The PDK used here is ASAP7 with modified .lib files: the timing, capacitance and power values were changed, while the .lef, .gds and wire RC files are unchanged. All results below are for the modified .lib, and differ from what the original PDK gives.

==> src/rtl/div3_pkg.sv <==
// Shared types and the residue step for the divisible-by-3 serial stream.
// Used by the transmitter, the serial detector model and the scoreboard.
package div3_pkg;

    typedef enum logic {
        IDLE  = 1'b0,
        SHIFT = 1'b1
    } state_t;

    typedef logic [1:0] residue_t;

    // Appending bit b to a prefix with residue r gives (2*r + b) mod 3.
    function automatic residue_t mod3_step(residue_t r, logic b);
        residue_t n;
        case (r)
            2'd0:    n = b ? 2'd1 : 2'd0;
            2'd1:    n = b ? 2'd0 : 2'd2;
            default: n = b ? 2'd2 : 2'd1;
        endcase
        return n;
    endfunction

endpackage

==> src/rtl/div3_stream_tx.sv <==
// Serializes a word MSB-first with frame markers, alongside the golden
// "prefix divisible by 3" flag and residue for each emitted bit.
module div3_stream_tx
    import div3_pkg::*;
#(
    parameter int WIDTH = 8,
    parameter int LW    = $clog2(WIDTH + 1)
) (
    input  logic             clk,
    input  logic             reset,
    input  logic             in_valid_i,
    output logic             in_ready_o,
    input  logic [WIDTH-1:0] data_i,
    input  logic [LW-1:0]    len_i,
    output logic             x_valid_o,
    input  logic             x_ready_i,
    output logic             x_o,
    output logic             sof_o,
    output logic             eof_o,
    output logic             div_o,
    output logic [1:0]       rem_o,
    output logic             busy_o
);

    localparam logic [LW-1:0] LEN_MAX = LW'(WIDTH);

    state_t           state_reg;
    logic [WIDTH-1:0] shreg_reg;
    logic [LW-1:0]    cnt_reg;
    logic [LW-1:0]    len_reg;
    residue_t         res_reg;

    logic [LW-1:0]    len_eff;
    residue_t         res_next;
    logic             shifting;
    logic             eof;
    logic             beat;
    logic             accept;

    // Zero and oversize lengths both mean a full-width frame.
    always_comb begin
        len_eff = len_i;
        if (len_i == '0 || len_i > LEN_MAX)
            len_eff = LEN_MAX;
    end

    assign shifting = (state_reg == SHIFT);
    assign eof      = shifting && (cnt_reg == LW'(1));
    assign beat     = shifting && x_ready_i;
    assign res_next = mod3_step(res_reg, shreg_reg[WIDTH-1]);

    // Accepting on the eof beat lets frames run back to back.
    assign in_ready_o = !shifting || (eof && x_ready_i);
    assign accept     = in_valid_i && in_ready_o;

    assign x_valid_o = shifting;
    assign busy_o    = shifting;
    assign x_o       = shifting & shreg_reg[WIDTH-1];
    assign sof_o     = shifting && (cnt_reg == len_reg);
    assign eof_o     = eof;
    assign rem_o     = shifting ? res_next : 2'd0;
    assign div_o     = shifting && (res_next == 2'd0);

    always_ff @(posedge clk or posedge reset) begin
        if (reset) begin
            state_reg <= IDLE;
            shreg_reg <= '0;
            cnt_reg   <= '0;
            len_reg   <= '0;
            res_reg   <= 2'd0;
        end else if (accept) begin
            // Left-justify the frame so its MSB sits at the output bit.
            shreg_reg <= data_i << (LEN_MAX - len_eff);
            cnt_reg   <= len_eff;
            len_reg   <= len_eff;
            res_reg   <= 2'd0;
            state_reg <= SHIFT;
        end else if (beat) begin
            shreg_reg <= {shreg_reg[WIDTH-2:0], 1'b0};
            cnt_reg   <= cnt_reg - LW'(1);
            res_reg   <= res_next;
            if (eof)
                state_reg <= IDLE;
        end
    end

endmodule

==> config.mk <==
export PLATFORM = asap7
export DESIGN_NAME = div3_stream_tx
export DESIGN_NICKNAME = d
export VERILOG_FILES = /design/src/rtl/div3_pkg.sv /design/src/rtl/div3_stream_tx.sv
export SDC_FILE = /design/constraint.sdc
export NUM_CORES = 1
export LEC_CHECK = 0
export BC_NLDM_LIB_FILES = /design/modified/asap7sc7p5t_AO_RVT_FF_nldm_211120.lib /design/modified/asap7sc7p5t_INVBUF_RVT_FF_nldm_220122.lib /design/modified/asap7sc7p5t_OA_RVT_FF_nldm_211120.lib /design/modified/asap7sc7p5t_SIMPLE_RVT_FF_nldm_211120.lib /design/modified/asap7sc7p5t_SEQ_RVT_FF_nldm_220123.lib
export BUFFER_PORTS_ARGS = -buffer_cell BUFx2_ASAP7_75t_R
export CORE_ASPECT_RATIO = 0.8
export CORE_MARGIN = 1.5
export CORE_UTILIZATION = 42
export CORNER = BC
export CTS_CLUSTER_SIZE = 8
export DETAILED_ROUTE_END_ITERATION = 16
export PLACE_DENSITY = 0.73
export RECOVER_POWER = 25
export SLEW_MARGIN = 30
export SYNTH_ARGS = -nofsm -noshare
export SYNTH_HDL_FRONTEND = slang
export SYNTH_SLANG_ARGS = --single-unit
==> constraint.sdc <==
# times in ps, capacitances in fF
create_clock -name clk -period 130 [get_ports clk]
set_input_delay 13 -clock clk [delete_from_list [all_inputs] [get_ports clk]]
set_output_delay 13 -clock clk [all_outputs]
set_load 1 [all_outputs]
==> asap7_excerpts/config.mk <==
# Some lines of asap7/config.mk
# The design's config.mk overrides what is set with ?=.
export DONT_USE_CELLS          = *x1p*_ASAP7* *xp*_ASAP7*
export DONT_USE_CELLS          += SDF* ICG*
export PLACE_DENSITY ?= 0.60
export MIN_ROUTING_LAYER       ?= M2
export MIN_CLK_ROUTING_LAYER   ?= M4
export MAX_ROUTING_LAYER       ?= M7
==> asap7_excerpts/tech.lef <==
# Some lines of asap7/lef/asap7_tech_1x_201209.lef
LAYER M2
  TYPE ROUTING ;
  DIRECTION HORIZONTAL ;
  WIDTH 0.018 ;
  PITCH 0.045 0.036 ;
END M2
LAYER M3
  TYPE ROUTING ;
  DIRECTION VERTICAL ;
  PITCH 0.036 ;
  WIDTH 0.018 ;
END M3
LAYER M4
  TYPE ROUTING ;
  DIRECTION HORIZONTAL ;
  PITCH 0.048 ;
  WIDTH 0.024 ;
END M4
LAYER M5
  TYPE ROUTING ;
  DIRECTION VERTICAL ;
  PITCH 0.048 ;
  WIDTH 0.024 ;
END M5
LAYER M6
  TYPE ROUTING ;
  DIRECTION HORIZONTAL ;
  PITCH 0.064 ;
  WIDTH 0.032 ;
END M6
LAYER M7
  TYPE ROUTING ;
  DIRECTION VERTICAL ;
  PITCH 0.064 ;
  WIDTH 0.032 ;
  TYPE ROUTING ;
  DIRECTION VERTICAL ;
END M7
# Some lines of asap7/lef/asap7sc7p5t_28_R_1x_220121a.lef
SITE asap7sc7p5t
  CLASS CORE ;
  SIZE 0.054 BY 0.270 ;
END asap7sc7p5t
==> asap7_excerpts/setRC.tcl <==
# Some lines of asap7/setRC.tcl
# Resistance in kohm and capacitance in fF, per um of wire. Final timing uses extracted values instead.
set_layer_rc -layer M2 -resistance 4.62311E-02 -capacitance 1.84542E-01
set_layer_rc -layer M3 -resistance 3.63251E-02 -capacitance 1.53955E-01
set_layer_rc -layer M4 -resistance 2.03083E-02 -capacitance 1.89434E-01
set_layer_rc -layer M5 -resistance 1.93005E-02 -capacitance 1.71593E-01
set_layer_rc -layer M6 -resistance 1.18619E-02 -capacitance 1.76146E-01
set_layer_rc -layer M7 -resistance 1.25311E-02 -capacitance 1.47030E-01
set_wire_rc -signal -resistance 3.23151E-02 -capacitance 1.73323E-01
set_wire_rc -clock -resistance 5.13971E-02 -capacitance 1.44549E-01
==> asap7_excerpts/modified/cells.lib <==
/* modified .lib (not the original values) */
/* Excerpt of the modified library that the flow read. Cells: for some kinds of gate, the type with
   the most total area after synthesis of the first run. Some cells of the worst setup path after
   synthesis of the first run are included. Some of that path's arcs have their delay table, with
   only the index points near the path's slews and loads. Where several tables fit an arc's edges,
   the slowest sets its delay; tables that set no delay on this path are left out. Further tables
   are examples, with their first few index points only. Units and nominal conditions, the same in
   each file, are given once. Other cells, attributes and tables are omitted. */
/* /design/modified/asap7sc7p5t_AO_RVT_FF_nldm_211120.lib (modified) */
library (asap7sc7p5t_AO_RVT_FF_nldm_211120) {
  delay_model : table_lookup;
  capacitive_load_unit (1,ff);
  leakage_power_unit : "1pW";
  time_unit : "1ps";
  voltage_unit : "1V";
  nom_voltage : 0.77;
  lu_table_template (delay_template_7x7_x1) {
    variable_1 : input_net_transition;
    variable_2 : total_output_net_capacitance;
  }
  power_lut_template (power_template_7x7_x1) {
    variable_1 : input_transition_time;
    variable_2 : total_output_net_capacitance;
  }
  cell (AO21x1_ASAP7_75t_R) {
    area : 0.08748;
    leakage_power () {
      value : 100.058;
    }
    pin (Y) {
      direction : output;
      function : "(A1 * A2) + (B)";
      internal_power () {
        related_pin : "B";
        when : "(!A1 * !A2)";
        rise_power (power_template_7x7_x1) {
          index_1 ("5, 10");
          index_2 ("0.72, 1.44");
          values ( \
            "0.160686, 0.168246", \
            "0.152971, 0.159191" \
          );
        }
      }
    }
    pin (A1) {
      direction : input;
      capacitance : 0.514607;
    }
    pin (A2) {
      direction : input;
      capacitance : 0.526364;
    }
    pin (B) {
      direction : input;
      capacitance : 0.526604;
    }
  }
  cell (AOI22x1_ASAP7_75t_R) {
    area : 0.1458;
    pin (Y) {
      direction : output;
      function : "(!A1 * !B1) + (!A1 * !B2) + (!A2 * !B1) + (!A2 * !B2)";
      timing () {
        related_pin : "B1";
        timing_sense : negative_unate;
        timing_type : combinational;
        when : "(!A1 * A2 * B2)";
        cell_rise (delay_template_7x7_x1) {
          index_1 ("10, 20, 40");
          index_2 ("0.72, 1.44");
          values ( \
            "6.87524, 8.08723", \
            "8.24414, 9.58393", \
            "10.2343, 11.8301" \
          );
        }
      }
    }
    pin (A1) {
      direction : input;
      capacitance : 0.995095;
    }
    pin (A2) {
      direction : input;
      capacitance : 1.10802;
    }
    pin (B1) {
      direction : input;
      capacitance : 0.915648;
    }
    pin (B2) {
      direction : input;
      capacitance : 1.0363;
    }
  }
}
/* /design/modified/asap7sc7p5t_INVBUF_RVT_FF_nldm_220122.lib (modified) */
library (asap7sc7p5t_INVBUF_RVT_FF_nldm_211120) {
  lu_table_template (delay_template_7x7_x1) {
    variable_1 : input_net_transition;
    variable_2 : total_output_net_capacitance;
  }
  cell (BUFx12f_ASAP7_75t_R) {
    area : 0.26244;
    pin (Y) {
      direction : output;
      function : "A";
      timing () {
        related_pin : "A";
        timing_sense : positive_unate;
        timing_type : combinational;
        cell_fall (delay_template_7x7_x1) {
          index_1 ("5, 10, 20");
          index_2 ("5.76, 11.52, 23.04");
          values ( \
            "7.59624, 8.67932, 10.4864", \
            "8.58998, 9.67386, 11.4946", \
            "10.4561, 11.5484, 13.3799" \
          );
        }
      }
    }
    pin (A) {
      direction : input;
      capacitance : 1.89928;
    }
  }
  cell (BUFx2_ASAP7_75t_R) {
    area : 0.0729;
    leakage_power () {
      value : 73.9318;
    }
    pin (Y) {
      direction : output;
      function : "A";
    }
    pin (A) {
      direction : input;
      capacitance : 0.421241;
    }
  }
  cell (BUFx3_ASAP7_75t_R) {
    area : 0.08748;
    pin (Y) {
      direction : output;
      function : "A";
      timing () {
        related_pin : "A";
        timing_sense : positive_unate;
        timing_type : combinational;
        cell_fall (delay_template_7x7_x1) {
          index_1 ("5, 10, 20");
          index_2 ("1.44, 2.88, 5.76");
          values ( \
            "7.54869, 8.54713, 10.2313", \
            "8.5493, 9.5485, 11.2284", \
            "10.4616, 11.4584, 13.1415" \
          );
        }
      }
    }
    pin (A) {
      direction : input;
      capacitance : 0.506264;
    }
  }
  cell (INVx1_ASAP7_75t_R) {
    area : 0.04374;
    leakage_power () {
      value : 35.5517;
    }
    pin (Y) {
      direction : output;
      function : "!A";
      timing () {
        related_pin : "A";
        timing_sense : negative_unate;
        timing_type : combinational;
        cell_rise (delay_template_7x7_x1) {
          index_1 ("5, 10");
          index_2 ("0.72, 1.44");
          values ( \
            "3.08884, 4.26332", \
            "3.96784, 5.26345" \
          );
        }
      }
    }
    pin (A) {
      direction : input;
      capacitance : 0.471764;
    }
  }
}
/* /design/modified/asap7sc7p5t_OA_RVT_FF_nldm_211120.lib (modified) */
library (asap7sc7p5t_OA_RVT_FF_nldm_211120) {
  lu_table_template (delay_template_7x7_x1) {
    variable_1 : input_net_transition;
    variable_2 : total_output_net_capacitance;
  }
  power_lut_template (power_template_7x7_x1) {
    variable_1 : input_transition_time;
    variable_2 : total_output_net_capacitance;
  }
  cell (OA21x2_ASAP7_75t_R) {
    area : 0.10206;
    leakage_power () {
      value : 149.175;
    }
    pin (Y) {
      direction : output;
      function : "(A1 * B) + (A2 * B)";
      timing () {
        related_pin : "A1";
        timing_sense : positive_unate;
        timing_type : combinational;
        cell_rise (delay_template_7x7_x1) {
          index_1 ("5, 10");
          index_2 ("1.44, 2.88, 5.76");
          values ( \
            "9.15246, 10.6333, 13.1699", \
            "10.0077, 11.4889, 14.0235" \
          );
        }
      }
      internal_power () {
        related_pin : "B";
        when : "(!A1 * A2)";
        rise_power (power_template_7x7_x1) {
          index_1 ("5, 10, 20");
          index_2 ("1.44, 2.88, 5.76");
          values ( \
            "0.378081, 0.395578, 0.415075", \
            "0.367807, 0.384143, 0.404677", \
            "0.359526, 0.371215, 0.378416" \
          );
        }
      }
    }
    pin (A1) {
      direction : input;
      capacitance : 0.420483;
    }
    pin (A2) {
      direction : input;
      capacitance : 0.440973;
    }
    pin (B) {
      direction : input;
      capacitance : 0.432698;
    }
  }
}
/* /design/modified/asap7sc7p5t_SIMPLE_RVT_FF_nldm_211120.lib (modified) */
library (asap7sc7p5t_SIMPLE_RVT_FF_nldm_250407) {
  lu_table_template (delay_template_7x7) {
    variable_1 : input_net_transition;
    variable_2 : total_output_net_capacitance;
  }
  cell (AND2x4_ASAP7_75t_R) {
    area : 0.1458;
    pin (Y) {
      direction : output;
      function : "(A * B)";
      timing () {
        related_pin : "A";
        timing_sense : positive_unate;
        timing_type : combinational;
        cell_fall (delay_template_7x7) {
          index_1 ("5, 10");
          index_2 ("2.88, 5.76, 11.52");
          values ( \
            "8.9913, 10.3969, 12.8015", \
            "10.0614, 11.4673, 13.8732" \
          );
        }
      }
    }
    pin (A) {
      direction : input;
      capacitance : 0.823652;
    }
    pin (B) {
      direction : input;
      capacitance : 0.793729;
    }
  }
  cell (AND3x1_ASAP7_75t_R) {
    area : 0.08748;
    cell_leakage_power : 62.5478;
    leakage_power () {
      value : 62.5478;
    }
    pin (Y) {
      direction : output;
      function : "(A * B * C)";
    }
    pin (A) {
      direction : input;
      capacitance : 0.476925;
    }
    pin (B) {
      direction : input;
      capacitance : 0.447086;
    }
    pin (C) {
      direction : input;
      capacitance : 0.471154;
    }
  }
  cell (NAND2x1_ASAP7_75t_R) {
    area : 0.08748;
    cell_leakage_power : 78.1344;
    leakage_power () {
      value : 78.1344;
    }
    pin (Y) {
      direction : output;
      function : "(!A) + (!B)";
    }
    pin (A) {
      direction : input;
      capacitance : 0.701337;
    }
    pin (B) {
      direction : input;
      capacitance : 0.702357;
    }
  }
  cell (NAND2x2_ASAP7_75t_R) {
    area : 0.1458;
    pin (Y) {
      direction : output;
      function : "(!A) + (!B)";
      timing () {
        related_pin : "A";
        timing_sense : negative_unate;
        timing_type : combinational;
        cell_fall (delay_template_7x7) {
          index_1 ("10, 20, 40, 80");
          index_2 ("1.44, 2.88, 5.76");
          values ( \
            "6.14843, 7.74935, 10.6022", \
            "7.17727, 9.02567, 12.2745", \
            "8.40248, 10.7585, 14.6617", \
            "9.336, 12.5225, 17.6929" \
          );
        }
      }
    }
    pin (A) {
      direction : input;
      capacitance : 1.36441;
    }
    pin (B) {
      direction : input;
      capacitance : 1.44414;
    }
  }
  cell (NOR2x1_ASAP7_75t_R) {
    area : 0.08748;
    cell_leakage_power : 68.8093;
    leakage_power () {
      value : 68.8093;
    }
    pin (Y) {
      direction : output;
      function : "(!A * !B)";
      timing () {
        related_pin : "A";
        timing_sense : negative_unate;
        timing_type : combinational;
        cell_rise (delay_template_7x7) {
          index_1 ("5, 10, 20");
          index_2 ("0.72, 1.44, 2.88");
          values ( \
            "4.8051, 6.14292, 8.75952", \
            "5.6682, 7.04872, 9.67841", \
            "6.78015, 8.42611, 11.3481" \
          );
        }
      }
    }
    pin (A) {
      direction : input;
      capacitance : 0.99139;
    }
    pin (B) {
      direction : input;
      capacitance : 1.00481;
    }
  }
  cell (OR4x1_ASAP7_75t_R) {
    area : 0.10206;
    cell_leakage_power : 87.4113;
    leakage_power () {
      value : 87.4113;
    }
    pin (Y) {
      direction : output;
      function : "(A) + (B) + (C) + (D)";
      timing () {
        related_pin : "A";
        timing_sense : positive_unate;
        timing_type : combinational;
        cell_fall (delay_template_7x7) {
          index_1 ("5, 10");
          index_2 ("0.72, 1.44");
          values ( \
            "19.9638, 22.6087", \
            "20.9292, 23.5777" \
          );
        }
      }
    }
    pin (A) {
      direction : input;
      capacitance : 0.459851;
    }
    pin (B) {
      direction : input;
      capacitance : 0.429551;
    }
    pin (C) {
      direction : input;
      capacitance : 0.428634;
    }
    pin (D) {
      direction : input;
      capacitance : 0.44131;
    }
  }
  cell (TIEHIx1_ASAP7_75t_R) {
    area : 0.04374;
    cell_leakage_power : 1.20214;
    leakage_power () {
      value : 1.20214;
    }
    pin (H) {
      direction : output;
      function : "1";
    }
  }
  cell (XNOR2x2_ASAP7_75t_R) {
    area : 0.16038;
    cell_leakage_power : 219.198;
    leakage_power () {
      value : 219.198;
    }
    pin (Y) {
      direction : output;
      function : "(A * B) + (!A * !B)";
      timing () {
        related_pin : "A";
        timing_sense : non_unate;
        timing_type : combinational;
        cell_rise (delay_template_7x7) {
          index_1 ("5, 10, 20");
          index_2 ("1.44, 2.88, 5.76");
          values ( \
            "20.5279, 22.7727, 26.8028", \
            "21.6718, 23.9219, 27.9479", \
            "23.6738, 25.921, 29.9574" \
          );
        }
      }
    }
    pin (A) {
      direction : input;
      capacitance : 1.08224;
    }
    pin (B) {
      direction : input;
      capacitance : 1.01434;
    }
  }
}
/* /design/modified/asap7sc7p5t_SEQ_RVT_FF_nldm_220123.lib (modified) */
library (asap7sc7p5t_SEQ_RVT_FF_nldm_220123) {
  lu_table_template (delay_template_7x7) {
    variable_1 : input_net_transition;
    variable_2 : total_output_net_capacitance;
  }
  power_lut_template (passive_power_template_7x1) {
    variable_1 : input_transition_time;
  }
  cell (DFFASRHQNx1_ASAP7_75t_R) {
    area : 0.37908;
    leakage_power () {
      value : 186.858;
    }
    pin (QN) {
      direction : output;
      function : "IQN";
      timing () {
        related_pin : "CLK";
        timing_sense : non_unate;
        timing_type : rising_edge;
        cell_rise (delay_template_7x7) {
          index_1 ("5, 10");
          index_2 ("1.44, 2.88, 5.76");
          values ( \
            "38.8568, 44.4532, 53.7441", \
            "40.321, 45.9201, 55.209" \
          );
        }
      }
    }
    pin (CLK) {
      direction : input;
      capacitance : 0.347175;
      internal_power () {
        when : "(!D * !RESETN * !SETN * !QN)";
        rise_power (passive_power_template_7x1) {
          index_1 ("5, 10");
          values ( \
            "0.598755, 0.590091" \
          );
        }
      }
    }
    pin (D) {
      direction : input;
      capacitance : 0.430166;
    }
    pin (RESETN) {
      direction : input;
      capacitance : 0.554007;
    }
    pin (SETN) {
      direction : input;
      capacitance : 0.803477;
    }
    ff (IQN,IQNN) {
      clear : "!SETN";
      clocked_on : "CLK";
      next_state : "!D";
      preset : "!RESETN";
    }
  }
}
(results with the modified .lib)
# == Use of the excerpt's cells after synthesis of the first run ==
# synth_cells_by_type
lib_cell,count,area_um2
DFFASRHQNx1,19,7.203
AO21x1,17,1.487
OA21x2,14,1.429
AND3x1,16,1.400
INVx1,23,1.006
BUFx2,12,0.875
NAND2x1,10,0.875
NOR2x1,8,0.700
OR4x1,5,0.510
XNOR2x2,3,0.481
AOI22x1,3,0.437
NAND2x2,2,0.292
BUFx12f,1,0.262
BUFx3,2,0.175
AND2x4,1,0.146
TIEHIx1,1,0.044
types not in the excerpt (20),53,6.094
total,190,23.415

# == Worst setup path after synthesis of the first run, arc by arc ==
# Ideal clock, no wire load.
# synth_launch
path_kind,register -> register
launch_clk_at_ps,0.0
# synth_arcs
lib_cell,arc,edge_in_out,input_slew_ps,fanout,load_cap_fF,arc_delay_ps
DFFASRHQNx1,CLK->QN,rise->rise,0.0,5,3.83,46.0
NAND2x2,A->Y,rise->fall,31.5,2,1.38,7.8
OR5x1,E->Y,fall->fall,10.5,1,0.51,29.0
BUFx3,A->Y,fall->fall,9.4,7,4.41,10.3
AND2x4,A->Y,fall->fall,6.6,3,2.88,9.3
BUFx12f,A->Y,fall->fall,4.7,10,5.48,7.5
OR4x1,A->Y,fall->fall,3.9,1,0.92,20.5
AOI22x1,B1->Y,fall->rise,10.1,1,0.43,6.4
# synth_path_end
arrival_ps,136.8
t_required_ps,115.8
path_slack_ps,-21.1

(results with the modified .lib)
==> qor.csv, run 1 <==
stage,metric,value,unit
worst_hold_path,holdCritStartpoint,in_valid_i,
placed_design,place_area,27.0,um^2
logic_synthesis,synth_fa_ha_area_share,0,%
run_status,failed_checks,setup timing,
cells_and_area,multi_input_area,13.5,um^2
power,power_frac_comb,54.8,%
logic_synthesis,seq_area_frac_synth,30.8,%
power,intPower,1.38,mW
cells_and_area,syn2layout_area_growth,21.0,%
cells_and_area,nets,258,
routing,vias,1971,
power,ir_drop,0.0131,V
logic_synthesis,synth_area,23.4,um^2
routing,drt_wl_total,494,um
die,fp.dieH,9.68,um
power,clkPwrFrac,6.5,%
logic_synthesis,synthSimpleGateAreaFrac,26.7,%
worst_setup_path,startpoint_type,flop,
logic_synthesis,synthCells,190,
timing,clock_skew,1.57,ps
worst_setup_path,critPathArrivalTime,143,ps
routing,vias_per_cell,6.82,
clocking,cts.path.max_buffers,2,
worst_setup_path,cp_slowest_cell,DFFASRHQNx1,
global_routing,grt_usage,5.42,%
die,ios,25,
cells_and_area,diodes,0,
clocking,clkTransAtPathRegs,12,ps
timing,fmax,7.34,GHz
power,p_sw,0.399,mW
logic_synthesis,yosys-top-cells-area,"DFFASRHQNx1, AO21x1, OA21x2",
worst_hold_path,hold_path.class,in -> reg,
worst_setup_path,regToRegSetupSlack,-6,ps
cells_and_area,largest_register_ffs,8,
die,die_area,110,um^2
clocking,htree_levels,1,
worst_setup_path,path_class,reg -> reg,
worst_hold_path,min_to,busy_o$_DFFE_PP0P_,
routing,ant_nets,0,
timing,period_share,105,%
timing,tightest_slew,56.5,ps
cells_and_area,drive_gt1_share,37.8,%
die,placeableCoreArea,53.9,um^2
logic_synthesis,synth_comb_area_leader,compound AO/OA/AOI/OAI gates,
timing,rsz0062_at_grt,true,
die,die_w,11.3,um
logic_synthesis,syn_area_per_cell,0.123,um^2
power,p_leak,17.1,nW
logic_synthesis,synthFlopType,DFFASRHQNx1,
logic_synthesis,synth-seq-cells,19,
logic_synthesis,synthArstFlopShare,100,%
power,p_seq_share,38.7,%
placed_design,io_buffers,24,
global_routing,grt_pass1_wl,773,um
worst_setup_path,timing.rr.start,cnt_reg[2]$_DFFE_PP0P_,
worst_setup_path,crit_start,cnt_reg[2]$_DFFE_PP0P_,
timing,relSlewSlack,82.4,%
worst_setup_path,cpPeakStageDelay,44,ps
clocking,cts_tree,built,
cells_and_area,regArea,7.20,um^2
placed_design,dp_cells,276,
global_routing,grt-ovfl-total,0,
routing,route.detailed.drc,0,
clocking,cts-root-buf,BUFx2,
logic_synthesis,synth_compound_area_share,28.6,%
worst_hold_path,holdPathStages,4,
worst_setup_path,reg2reg_depth,6,
power,netSwitchingFraction,22.4,%
die,initial_core_util,43.5,%
cells_and_area,fillers,293,
cells_and_area,final_cells,289,
timing,finalCriticalPeriod,136,ps
worst_setup_path,critPathMaxFanout,4,
run_status,status,"complete, but fails checks",
worst_setup_path,crit_required,137,ps
routing,dr.pass1.iters,2,
clocking,cts.sinks,19,
power,power,1.78,mW
timing,finalSetupViolations,15,
timing,slew_viol_final,0,
logic_synthesis,synthXorXnorAreaFrac,2.05,%
logic_synthesis,synth_cell_types,36,
global_routing,grt_pass1_vias,1750,
timing,final.setup.worst_slack,-6.17,ps
timing,holdWs,4.07,ps
global_routing,grt_max_degree,20,
placed_design,gp_congestion,0.520,
placed_design,dp_hpwl,386,um
logic_synthesis,synth_top_area_cell,DFFASRHQNx1,
worst_setup_path,regToRegEndpoint,shreg_reg[1]$_DFFE_PP0P_,
clocking,clk_latency,19,ps
logic_synthesis,synth_top_area_share,30.8,%
die,rows,24,
job,maxCapViolations,0,
worst_setup_path,crit_chain,NAND2x2 -> OR5x1 -> BUFx3 -> AND2x4 -> OR4x1 -> AOI22x1,
routing,wl_per_cell,1.71,um
clocking,cts_buffers,3,
worst_setup_path,crit_path_end_kind,flop,
routing,drt_iter0_drc,77,
logic_synthesis,yosys_warnings,1,
cells_and_area,design_area,28.3,um^2
power,powerDensity,62700,nW/um^2
timing,hold_viol,0,
==> worst max-delay path, delay by kind of cell, from the launching register on <==
family	cells	cell delay, ps
AOI/OAI and AO/OA	1	7
buffers and inverters	1	10
DFF	1	44
and+or+nand+nor	4	63
==> cell type report <==
cell class | instances | area share [%]
tie | 19 | 2.93
tap | 48 | 4.94
inverter | 23 | 3.55
multi-input combinational | 128 | 47.8
timing repair buffer | 48 | 14.4
sequential | 19 | 25.4
clock buffer | 4 | 1.03
==> layout by cell type (no fill, tap or decap), types with 3 or more instances in the layout <==
master | Yosys | final
BUFx3 | 2 | 19
NAND2x1 | 10 | 8
OR4x1 | 5 | 5
OAI22x1 | 3 | 3
AND4x1 | 5 | 5
BUFx2 | 12 | 29
DFFASRHQNx1 | 19 | 19
OR3x1 | 5 | 5
INVx1 | 23 | 23
AND4x2 | 3 | 3
OA211x2 | 4 | 4
NOR2x1 | 8 | 8
AND2x2 | 5 | 5
OA21x2 | 14 | 14
AOI21x1 | 4 | 4
AOI22x1 | 3 | 3
OAI21x1 | 6 | 6
AO21x1 | 17 | 17
XNOR2x2 | 3 | 3
BUFx6f | 0 | 4
AND3x1 | 16 | 16
NAND2x2 | 2 | 4
TIEHIx1 | 1 | 19
AO32x1 | 5 | 5
==> cells by family (layout without fill, tap and decap cells) <==
family,count (synthesis),in the layout
and+or+nand+nor,65,65
xor gates and xnor gates,3,3
buffers and inverters,42,75
other,1,19
AOI/OAI and AO/OA,60,60
DFF,19,19
==> through the flow <==
| step | TNS, ps | util (%) | setup WS (ps) |
|---|---|---|---|
| after floorplan | -168 | - | -21.1 |
| after global routing | -93.2 | 52.6 | -9.40 |
| after CTS | -43.6 | 51.9 | -7.91 |
| after global placement | -49.0 | 50.2 | -5.74 |
| final | -44.6 | 52.6 | -6.17 |
| after detailed placement | -73.5 | 50.2 | -7.45 |
==> layer usage <==
metal / wire [um] / up-vias / GRT usage [%]
M1: - / 752 / -
M2: 202 / 1086 / 13.1
M3: 230 / 119 / 10.4
M4: 46 / 14 / 1.90
M5: 15 / 0 / 0.870
M6: 0 / 0 / 0
M7: 0 / - / 0
==> synthesized netlist by cell type, types with 4 or more instances <==
cell         count
AND2x2           5
AND3x1          16
AND4x1           5
AO21x1          17
AO32x1           5
AOI21x1          4
BUFx2           12
DFFASRHQNx1     19
INVx1           23
NAND2x1         10
NOR2x1           8
OA211x2          4
OA21x2          14
OAI21x1          6
OR3x1            5
OR4x1            5
==> power groups by stage <==
stage / registers, mW / clock network, mW / logic, mW
floorplan: 0.702 / 0 / 0.761
global placement: 0.694 / 0 / 0.907
detailed placement: 0.696 / 0 / 0.911
CTS: 0.687 / 0.118 / 0.942
global route: 0.692 / 0.123 / 1.01
finish: 0.687 / 0.116 / 0.975
==> worst max-delay path by stage <==
stage / slack (ps) / to
after global routing: -9 / sof_o
after CTS: -8 / shreg_reg[1]$_DFFE_PP0P_
after global placement: -6 / shreg_reg[1]$_DFFE_PP0P_
after detailed placement: -7 / shreg_reg[1]$_DFFE_PP0P_
after floorplan: -21 / shreg_reg[1]$_DFFE_PP0P_
final: -6 / shreg_reg[1]$_DFFE_PP0P_
==> timing repair <==
item / 4_1_cts / 5_1_grt
pin swaps: 6 / 10
setup buffers: 4 / 4
hold buffers: 3 / 0
endpoints found under the hold margin: 10 / 0
gates resized for setup: 2 / 6
gates cloned: 0 / 1
setup endpoints to repair: 18 / 20
No activity file was read; power rests on OpenSTA's default activity.
==> run 2, diff against run 1 <==
--- a/config.mk
+++ b/config.mk
@@ -9,11 +9,11 @@
 export BUFFER_PORTS_ARGS = -buffer_cell BUFx2_ASAP7_75t_R
 export CORE_ASPECT_RATIO = 0.8
 export CORE_MARGIN = 1.5
-export CORE_UTILIZATION = 42
+export CORE_UTILIZATION = 30
 export CORNER = BC
 export CTS_CLUSTER_SIZE = 8
 export DETAILED_ROUTE_END_ITERATION = 16
-export PLACE_DENSITY = 0.73
+export PLACE_DENSITY = 0.59
 export RECOVER_POWER = 25
 export SLEW_MARGIN = 30
 export SYNTH_ARGS = -nofsm -noshare
==> constraint.sdc (replaced) <==
# times in ps, capacitances in fF
create_clock -name clk -period 130 [get_ports clk]
set_input_delay 19.5 -clock clk [delete_from_list [all_inputs] [get_ports clk]]
set_output_delay 19.5 -clock clk [all_outputs]
set_load 1 [all_outputs]
(results with the modified .lib)
==> run 2 against run 1 <==
The run still ends with setup timing unresolved. Register-to-register slack worse by 5 ps. Core utilization is 12 points lower. First-iteration DRC count decreased by 43%. Cell area grew 6.7%. Sequential power is essentially flat. Critical path depth is 3 higher. Fmax is 3.7% lower. Clock-buffer cell count did not move. Clock power up 59%. Cell count up 6.2%. Non-clock buffer count up 10. Largest cell class unchanged. Highest routed layer unchanged.
==> qor.csv, run 2 (synthesized netlist as in run 1, its figures left out) <==
stage,metric,value,unit
worst_setup_path,cp_slowest_cell,DFFASRHQNx1,
placed_design,dp_hpwl,423,um
global_routing,grtUsagem3,7.59,%
worst_setup_path,startpoint_type,flop,
worst_setup_path,path_class,reg -> reg,
run_status,failed_checks,setup timing,
power,p_leak,19.2,nW
cells_and_area,design_area,30.2,um^2
worst_setup_path,cpPeakStageDelay,41,ps
worst_setup_path,path_delay_family,simple AND/OR/NAND/NOR gates,
timing,finalSetupViolations,19,
worst_setup_path,crit_required,137,ps
routing,route.detailed.drc,0,
cells_and_area,utilization,40.7,%
placed_design,place_area,27.7,um^2
die,die_area,140,um^2
placed_design,io_buffers,24,
worst_setup_path,crit_buf_inv,4,
timing,hold_viol,0,
timing,rsz0062_at_grt,true,
routing,drt_iter0_drc,44,
global_routing,grt_usage,4.59,%
worst_setup_path,critPathArrivalTime,148,ps
timing,period_share,109,%
cells_and_area,largest_register_ffs,8,
worst_setup_path,critPathMaxFanout,7,
worst_setup_path,crit_path_end_kind,flop,
timing,relSlewSlack,81.9,%
routing,drt_wl_total,540,um
global_routing,grt-ovfl-total,0,
die,initial_core_util,31.5,%
die,ios,25,
die,die_w,12.9,um
global_routing,grtUsagem2,12.6,%
power,ir_drop,0.0186,V
timing,finalCriticalPeriod,141,ps
routing,vias_per_cell,6.43,
cells_and_area,drive_gt1_share,41.0,%
global_routing,use_m4,1.65,%
die,fp.dieH,10.9,um
clocking,holdBufCountCts,0,
die,placeableCoreArea,74.3,um^2
routing,vias,1973,
clocking,cts-root-buf,BUFx2,
power,powerDensity,65800,nW/um^2
clocking,cts.sinks,19,
run_status,status,"complete, but fails checks",
timing,slew_viol_final,0,
power,power,1.99,mW
timing,tightest_slew,58.1,ps
worst_setup_path,crit_chain,BUFx3 -> NAND2x2 -> OR5x1 -> BUFx3 -> AND2x4 -> BUFx6f -> BUFx12f -> NAND2x2 -> OA21x2,
timing,tns,-138,ps
cells_and_area,diodes,0,
routing,wl_per_cell,1.76,um
global_routing,grt_max_degree,20,
routing,ant_nets,0,
cells_and_area,nets,268,
clocking,cts.path.max_buffers,2,
cells_and_area,mostFrequentLayoutCell,BUFx3,
clocking,htree_levels,1,
job,maxCapViolations,0,
clocking,clk_latency,20,ps
global_routing,grt_pass1_vias,1660,
cells_and_area,layout_common_cells,"BUFx3, BUFx2, INVx1",
clocking,cts_buffers,3,
worst_hold_path,hold_path.class,in -> reg,
timing,final.setup.worst_slack,-11.4,ps
timing,fmax,7.07,GHz
cells_and_area,syn2layout_area_growth,29.1,%
clocking,cts_tree,built,
die,rows,28,
cells_and_area,fillers,394,
global_routing,top_usage_layer,M2,
clocking,clkTransAtPathRegs,14,ps
global_routing,grt_pass1_wl,847,um
routing,dr.pass1.iters,3,
timing,clock_skew,1.77,ps
placed_design,gp_congestion,0.524,
[run 2: cell types whose count changed in the layout (fill, tap and decap cells not counted)]
cell and delta:
NAND2x2 +1, BUFx2 -6, INVx3 +1, INVx1 -1, BUFx12f +1, BUFx3 +9
NAND2x1 -1, BUFx12 +1, BUFx6f +5
[run 2: what timing repair did]
action                                  CTS  global route
setup buffers                             9             6
resized for setup                         7            16
endpoints found under the hold margin     0             0
endpoints found under the setup margin   20            23
pin swaps                                 7            12
[run 2: metrics by stage]
| step | cells | hold slack (ps) | setup WS (ps) |
|---|---|---|---|
| 5_1_grt | 307 | 2.33 | -14.7 |
| 2_1_floorplan | 208 | 15.1 | -21.1 |
| 3_3_place_gp | 288 | 25.0 | -5.81 |
| 4_1_cts | 301 | 2.40 | -12.1 |
| 6_report | 307 | 3.12 | -11.4 |
| 3_5_place_dp | 288 | 24.9 | -7.26 |
[run 2: path summary, 6_finish.rpt]
check	start	endpoint	slack, ps	cells past startpoint
setup / recovery	cnt_reg[2]$_DFFE_PP0P_	len_reg[2]$_DFFE_PP0P_	-11	9
hold / removal	data_i[0]	shreg_reg[0]$_DFFE_PP0P_	3	3
setup reg to reg	cnt_reg[2]$_DFFE_PP0P_	len_reg[2]$_DFFE_PP0P_	-11	9
hold reg to reg	shreg_reg[0]$_DFFE_PP0P_	shreg_reg[0]$_DFFE_PP0P_	31	1
max in group asynchronous	reset	shreg_reg[1]$_DFFE_PP0P_	113	2
min in group asynchronous	reset	res_reg[1]$_DFFE_PP0P_	5	2
[run 2: tightest hold or removal path: cells and delay by family]
family,cells,cell delay (ps)
compound gates,1,3
buf+inv,2,12
[run 2: per-layer routing]
layer / share of wire (%) / routed length (um)
M7: 0 / 0
M6: 0 / 0
M5: 2.2 / 12
M4: 8.3 / 45
M3: 43 / 231
M2: 46 / 251
[run 2: report_power, final]
group | internal, mW | switching (mW) | leakage, nW
logic | 0.819 | 0.302 | 16.7
registers | 0.623 | 0.0631 | 2.15
clock network | 0.125 | 0.0591 | 0.305
[run 2: area by class of cell]
class                           instances  area [um^2]  area share, %
Tap cell                               56         1.63           5.40
Multi-Input combinational cell        128         13.6           45.0
Timing Repair Buffer                   58         5.48           18.1
Tie cell                               19        0.831           2.75
Sequential cell                        19         7.20           23.8
Clock buffer                            4        0.452           1.49
Inverter                               23         1.04           3.42
==> run 3, diff against run 2 <==
--- a/config.mk
+++ b/config.mk
@@ -6,14 +6,16 @@
 export NUM_CORES = 1
 export LEC_CHECK = 0
 export BC_NLDM_LIB_FILES = /design/modified/asap7sc7p5t_AO_RVT_FF_nldm_211120.lib /design/modified/asap7sc7p5t_INVBUF_RVT_FF_nldm_220122.lib /design/modified/asap7sc7p5t_OA_RVT_FF_nldm_211120.lib /design/modified/asap7sc7p5t_SIMPLE_RVT_FF_nldm_211120.lib /design/modified/asap7sc7p5t_SEQ_RVT_FF_nldm_220123.lib
-export BUFFER_PORTS_ARGS = -buffer_cell BUFx2_ASAP7_75t_R
 export CORE_ASPECT_RATIO = 0.8
 export CORE_MARGIN = 1.5
 export CORE_UTILIZATION = 30
 export CORNER = BC
 export CTS_CLUSTER_SIZE = 8
 export DETAILED_ROUTE_END_ITERATION = 16
-export PLACE_DENSITY = 0.59
+export DONT_BUFFER_PORTS = 1
+export GPL_ROUTABILITY_DRIVEN = 1
+export HOLD_SLACK_MARGIN = 12.0
+export PLACE_DENSITY = 0.56
 export RECOVER_POWER = 25
 export SLEW_MARGIN = 30
 export SYNTH_ARGS = -nofsm -noshare
(results with the modified .lib)
==> run 3 against run 2 <==
Sequential power about the same. Via count down 4.1%. Wire length down 0.37%. The run still ends with setup timing unresolved. Worst setup slack better by 3.2 ps. First-iteration DRC count up 120%. Highest routed layer unchanged. Cell area down 7.5%. Critical endpoint is now shreg_reg[1]$_DFFE_PP0P_. Clock-buffer cell count unchanged. Core utilization down 3.0 points. Die area unchanged. Fmax up 2.3%. Critical path depth down 3. Total power down 12%.
==> qor.csv, run 3 (synthesized netlist as in run 1, its figures left out) <==
stage,metric,value,unit
run_status,failed_checks,setup timing,
cells_and_area,diodes,0,
die,rows,28,
cells_and_area,largest_register_ffs,8,
power,clkPwrFrac,10.3,%
timing,fmax,7.24,GHz
timing,hold_viol,0,
clocking,cts_buffers,3,
clocking,clk_latency,19,ps
timing,tightest_slew,40.1,ps
timing,period_share,106,%
routing,wl_per_cell,1.87,um
power,intPower,1.37,mW
clocking,htree_levels,1,
routing,drt_wl_total,538,um
worst_setup_path,reg2reg_depth,6,
timing,final.setup.worst_slack,-8.18,ps
die,initial_core_util,31.5,%
global_routing,grt_max_degree,20,
global_routing,grt-ovfl-total,0,
cells_and_area,layout_common_cells,"INVx1, BUFx2, DFFASRHQNx1, TIEHIx1",
die,placeableCoreArea,74.3,um^2
worst_setup_path,critPathArrivalTime,144,ps
worst_setup_path,cpPeakStageDelay,43,ps
die,die_w,12.9,um
global_routing,grt_pass1_vias,1687,
cells_and_area,nets,248,
routing,drt_iter0_drc,97,
worst_setup_path,crit_required,136,ps
timing,slew_viol_final,0,
power,p_leak,16.7,nW
run_status,status,"complete, but fails checks",
routing,dr.pass1.iters,4,
power,p_sw,0.385,mW
worst_setup_path,cp_slowest_cell,DFFASRHQNx1,
die,fp.dieH,10.9,um
global_routing,grt_pass1_wl,853,um
power,power_frac_comb,50.6,%
worst_setup_path,crit_chain,NAND2x2 -> OR5x1 -> BUFx3 -> AND2x4 -> OR4x1 -> AOI22x1,
worst_setup_path,crit_start,cnt_reg[2]$_DFFE_PP0P_,
timing,relSlewSlack,87.5,%
global_routing,grt_usage,4.68,%
placed_design,dpl_worst_slack,-7.44,ps
die,ios,25,
placed_design,gp_congestion,0.526,
job,maxCapViolations,0,
worst_hold_path,hold_path.class,in -> reg,
placed_design,io_buffers,0,
clocking,cts-root-buf,BUFx2,
clocking,cts_tree,built,
worst_setup_path,startpoint_type,flop,
timing,finalCriticalPeriod,138,ps
timing,clock_skew,1.89,ps
worst_setup_path,regToRegEndpoint,shreg_reg[1]$_DFFE_PP0P_,
timing,finalSetupViolations,13,
worst_setup_path,crit_path_end_kind,flop,
worst_setup_path,path_delay_family,simple AND/OR/NAND/NOR gates,
clocking,cts.sinks,19,
worst_setup_path,timing.rr.start,cnt_reg[2]$_DFFE_PP0P_,
cells_and_area,drive_gt1_share,35.5,%
clocking,cts.path.max_buffers,2,
power,powerDensity,62800,nW/um^2
power,netSwitchingFraction,21.9,%
worst_setup_path,regToRegSetupSlack,-8,ps
routing,vias_per_cell,6.60,
worst_setup_path,critPathMaxFanout,4,
power,p_seq_share,39.0,%
worst_setup_path,crit_buf_inv,1,
routing,route.detailed.drc,0,
power,ir_drop,0.0164,V
die,die_area,140,um^2
timing,rsz0062_at_grt,true,
placed_design,dp_hpwl,400,um
worst_setup_path,cp_num_cells,6,
routing,vias,1893,
cells_and_area,syn2layout_area_growth,19.5,%
routing,ant_nets,0,
worst_setup_path,crit_path_end,shreg_reg[1]$_DFFE_PP0P_,
worst_setup_path,path_class,reg -> reg,
clocking,clkTransAtPathRegs,14,ps
cells_and_area,utilization,37.7,%
run 3: cell count changes in the layout (fill, tap and decap cells not counted), sizes merged:
| cell | delta |
|---|---|
| BUF | -20 |
run 3: how the worst min path moves through the flow:
stage	slack, ps	startpoint	endpoint	depth (start not counted)
after floorplan	15	data_i[0]	shreg_reg[0]$_DFFE_PP0P_	2
after global placement	17	data_i[0]	shreg_reg[0]$_DFFE_PP0P_	2
after detailed placement	17	data_i[0]	shreg_reg[0]$_DFFE_PP0P_	2
after CTS	12	x_ready_i	shreg_reg[4]$_DFFE_PP0P_	3
after global routing	13	in_valid_i	shreg_reg[5]$_DFFE_PP0P_	3
final	12	in_valid_i	shreg_reg[5]$_DFFE_PP0P_	3
run 3: metal layers:
metal,up-vias,wire [um],GRT usage [%]
M7,-,0,0
M6,0,0,0
M5,0,20,1.35
M4,12,61,1.54
M3,116,231,7.68
M2,1033,225,12.4
M1,732,-,-
run 3: layout make-up:
cell class | instances | area (um^2)
tap | 56 | 1.63
clock buffer | 4 | 0.452
tie | 19 | 0.831
fill | 389 | 46.3
sequential | 19 | 7.20
inverter | 23 | 1.01
timing repair buffer | 38 | 3.30
multi-input combinational | 128 | 13.6
run 3: power groups by stage:
stage	clock network, mW	logic (mW)	registers, mW
after floorplan	0	0.761	0.702
after global placement	0	0.824	0.695
after detailed placement	0	0.823	0.697
after CTS	0.184	0.875	0.687
after global routing	0.189	0.927	0.692
final	0.182	0.889	0.686
run 3: stage by stage:
| step | area [um^2] | hold slack, ps | power, mW | std cells | setup TNS (ps) |
|---|---|---|---|---|---|
| 2_1_floorplan | 24.4 | 15.1 | 1.46 | 208 | -168 |
| 3_3_place_gp | 25.5 | 17.4 | 1.52 | 259 | -58.8 |
| 3_5_place_dp | 25.5 | 17.4 | 1.52 | 259 | -74.9 |
| 4_1_cts | 27.7 | 12.0 | 1.75 | 286 | -43.5 |
| 5_1_grt | 28.0 | 12.6 | 1.81 | 287 | -80.0 |
| 6_report | 28.0 | 12.2 | 1.76 | 287 | -45.5 |
run 3: timing repair:
item / CTS / global route
pin swaps: 5 / 6
endpoints found under the hold margin: 29 / 0
resized for setup: 0 / 5
gates cloned: 1 / 1
hold buffers: 19 / 0
setup buffers: 3 / 1
endpoints found under the setup margin: 18 / 19
run 3: worst min-delay path, stage by stage:
cell and delay, ps:
NAND2x1 10, OAI21x1 10, OAI22x1 4
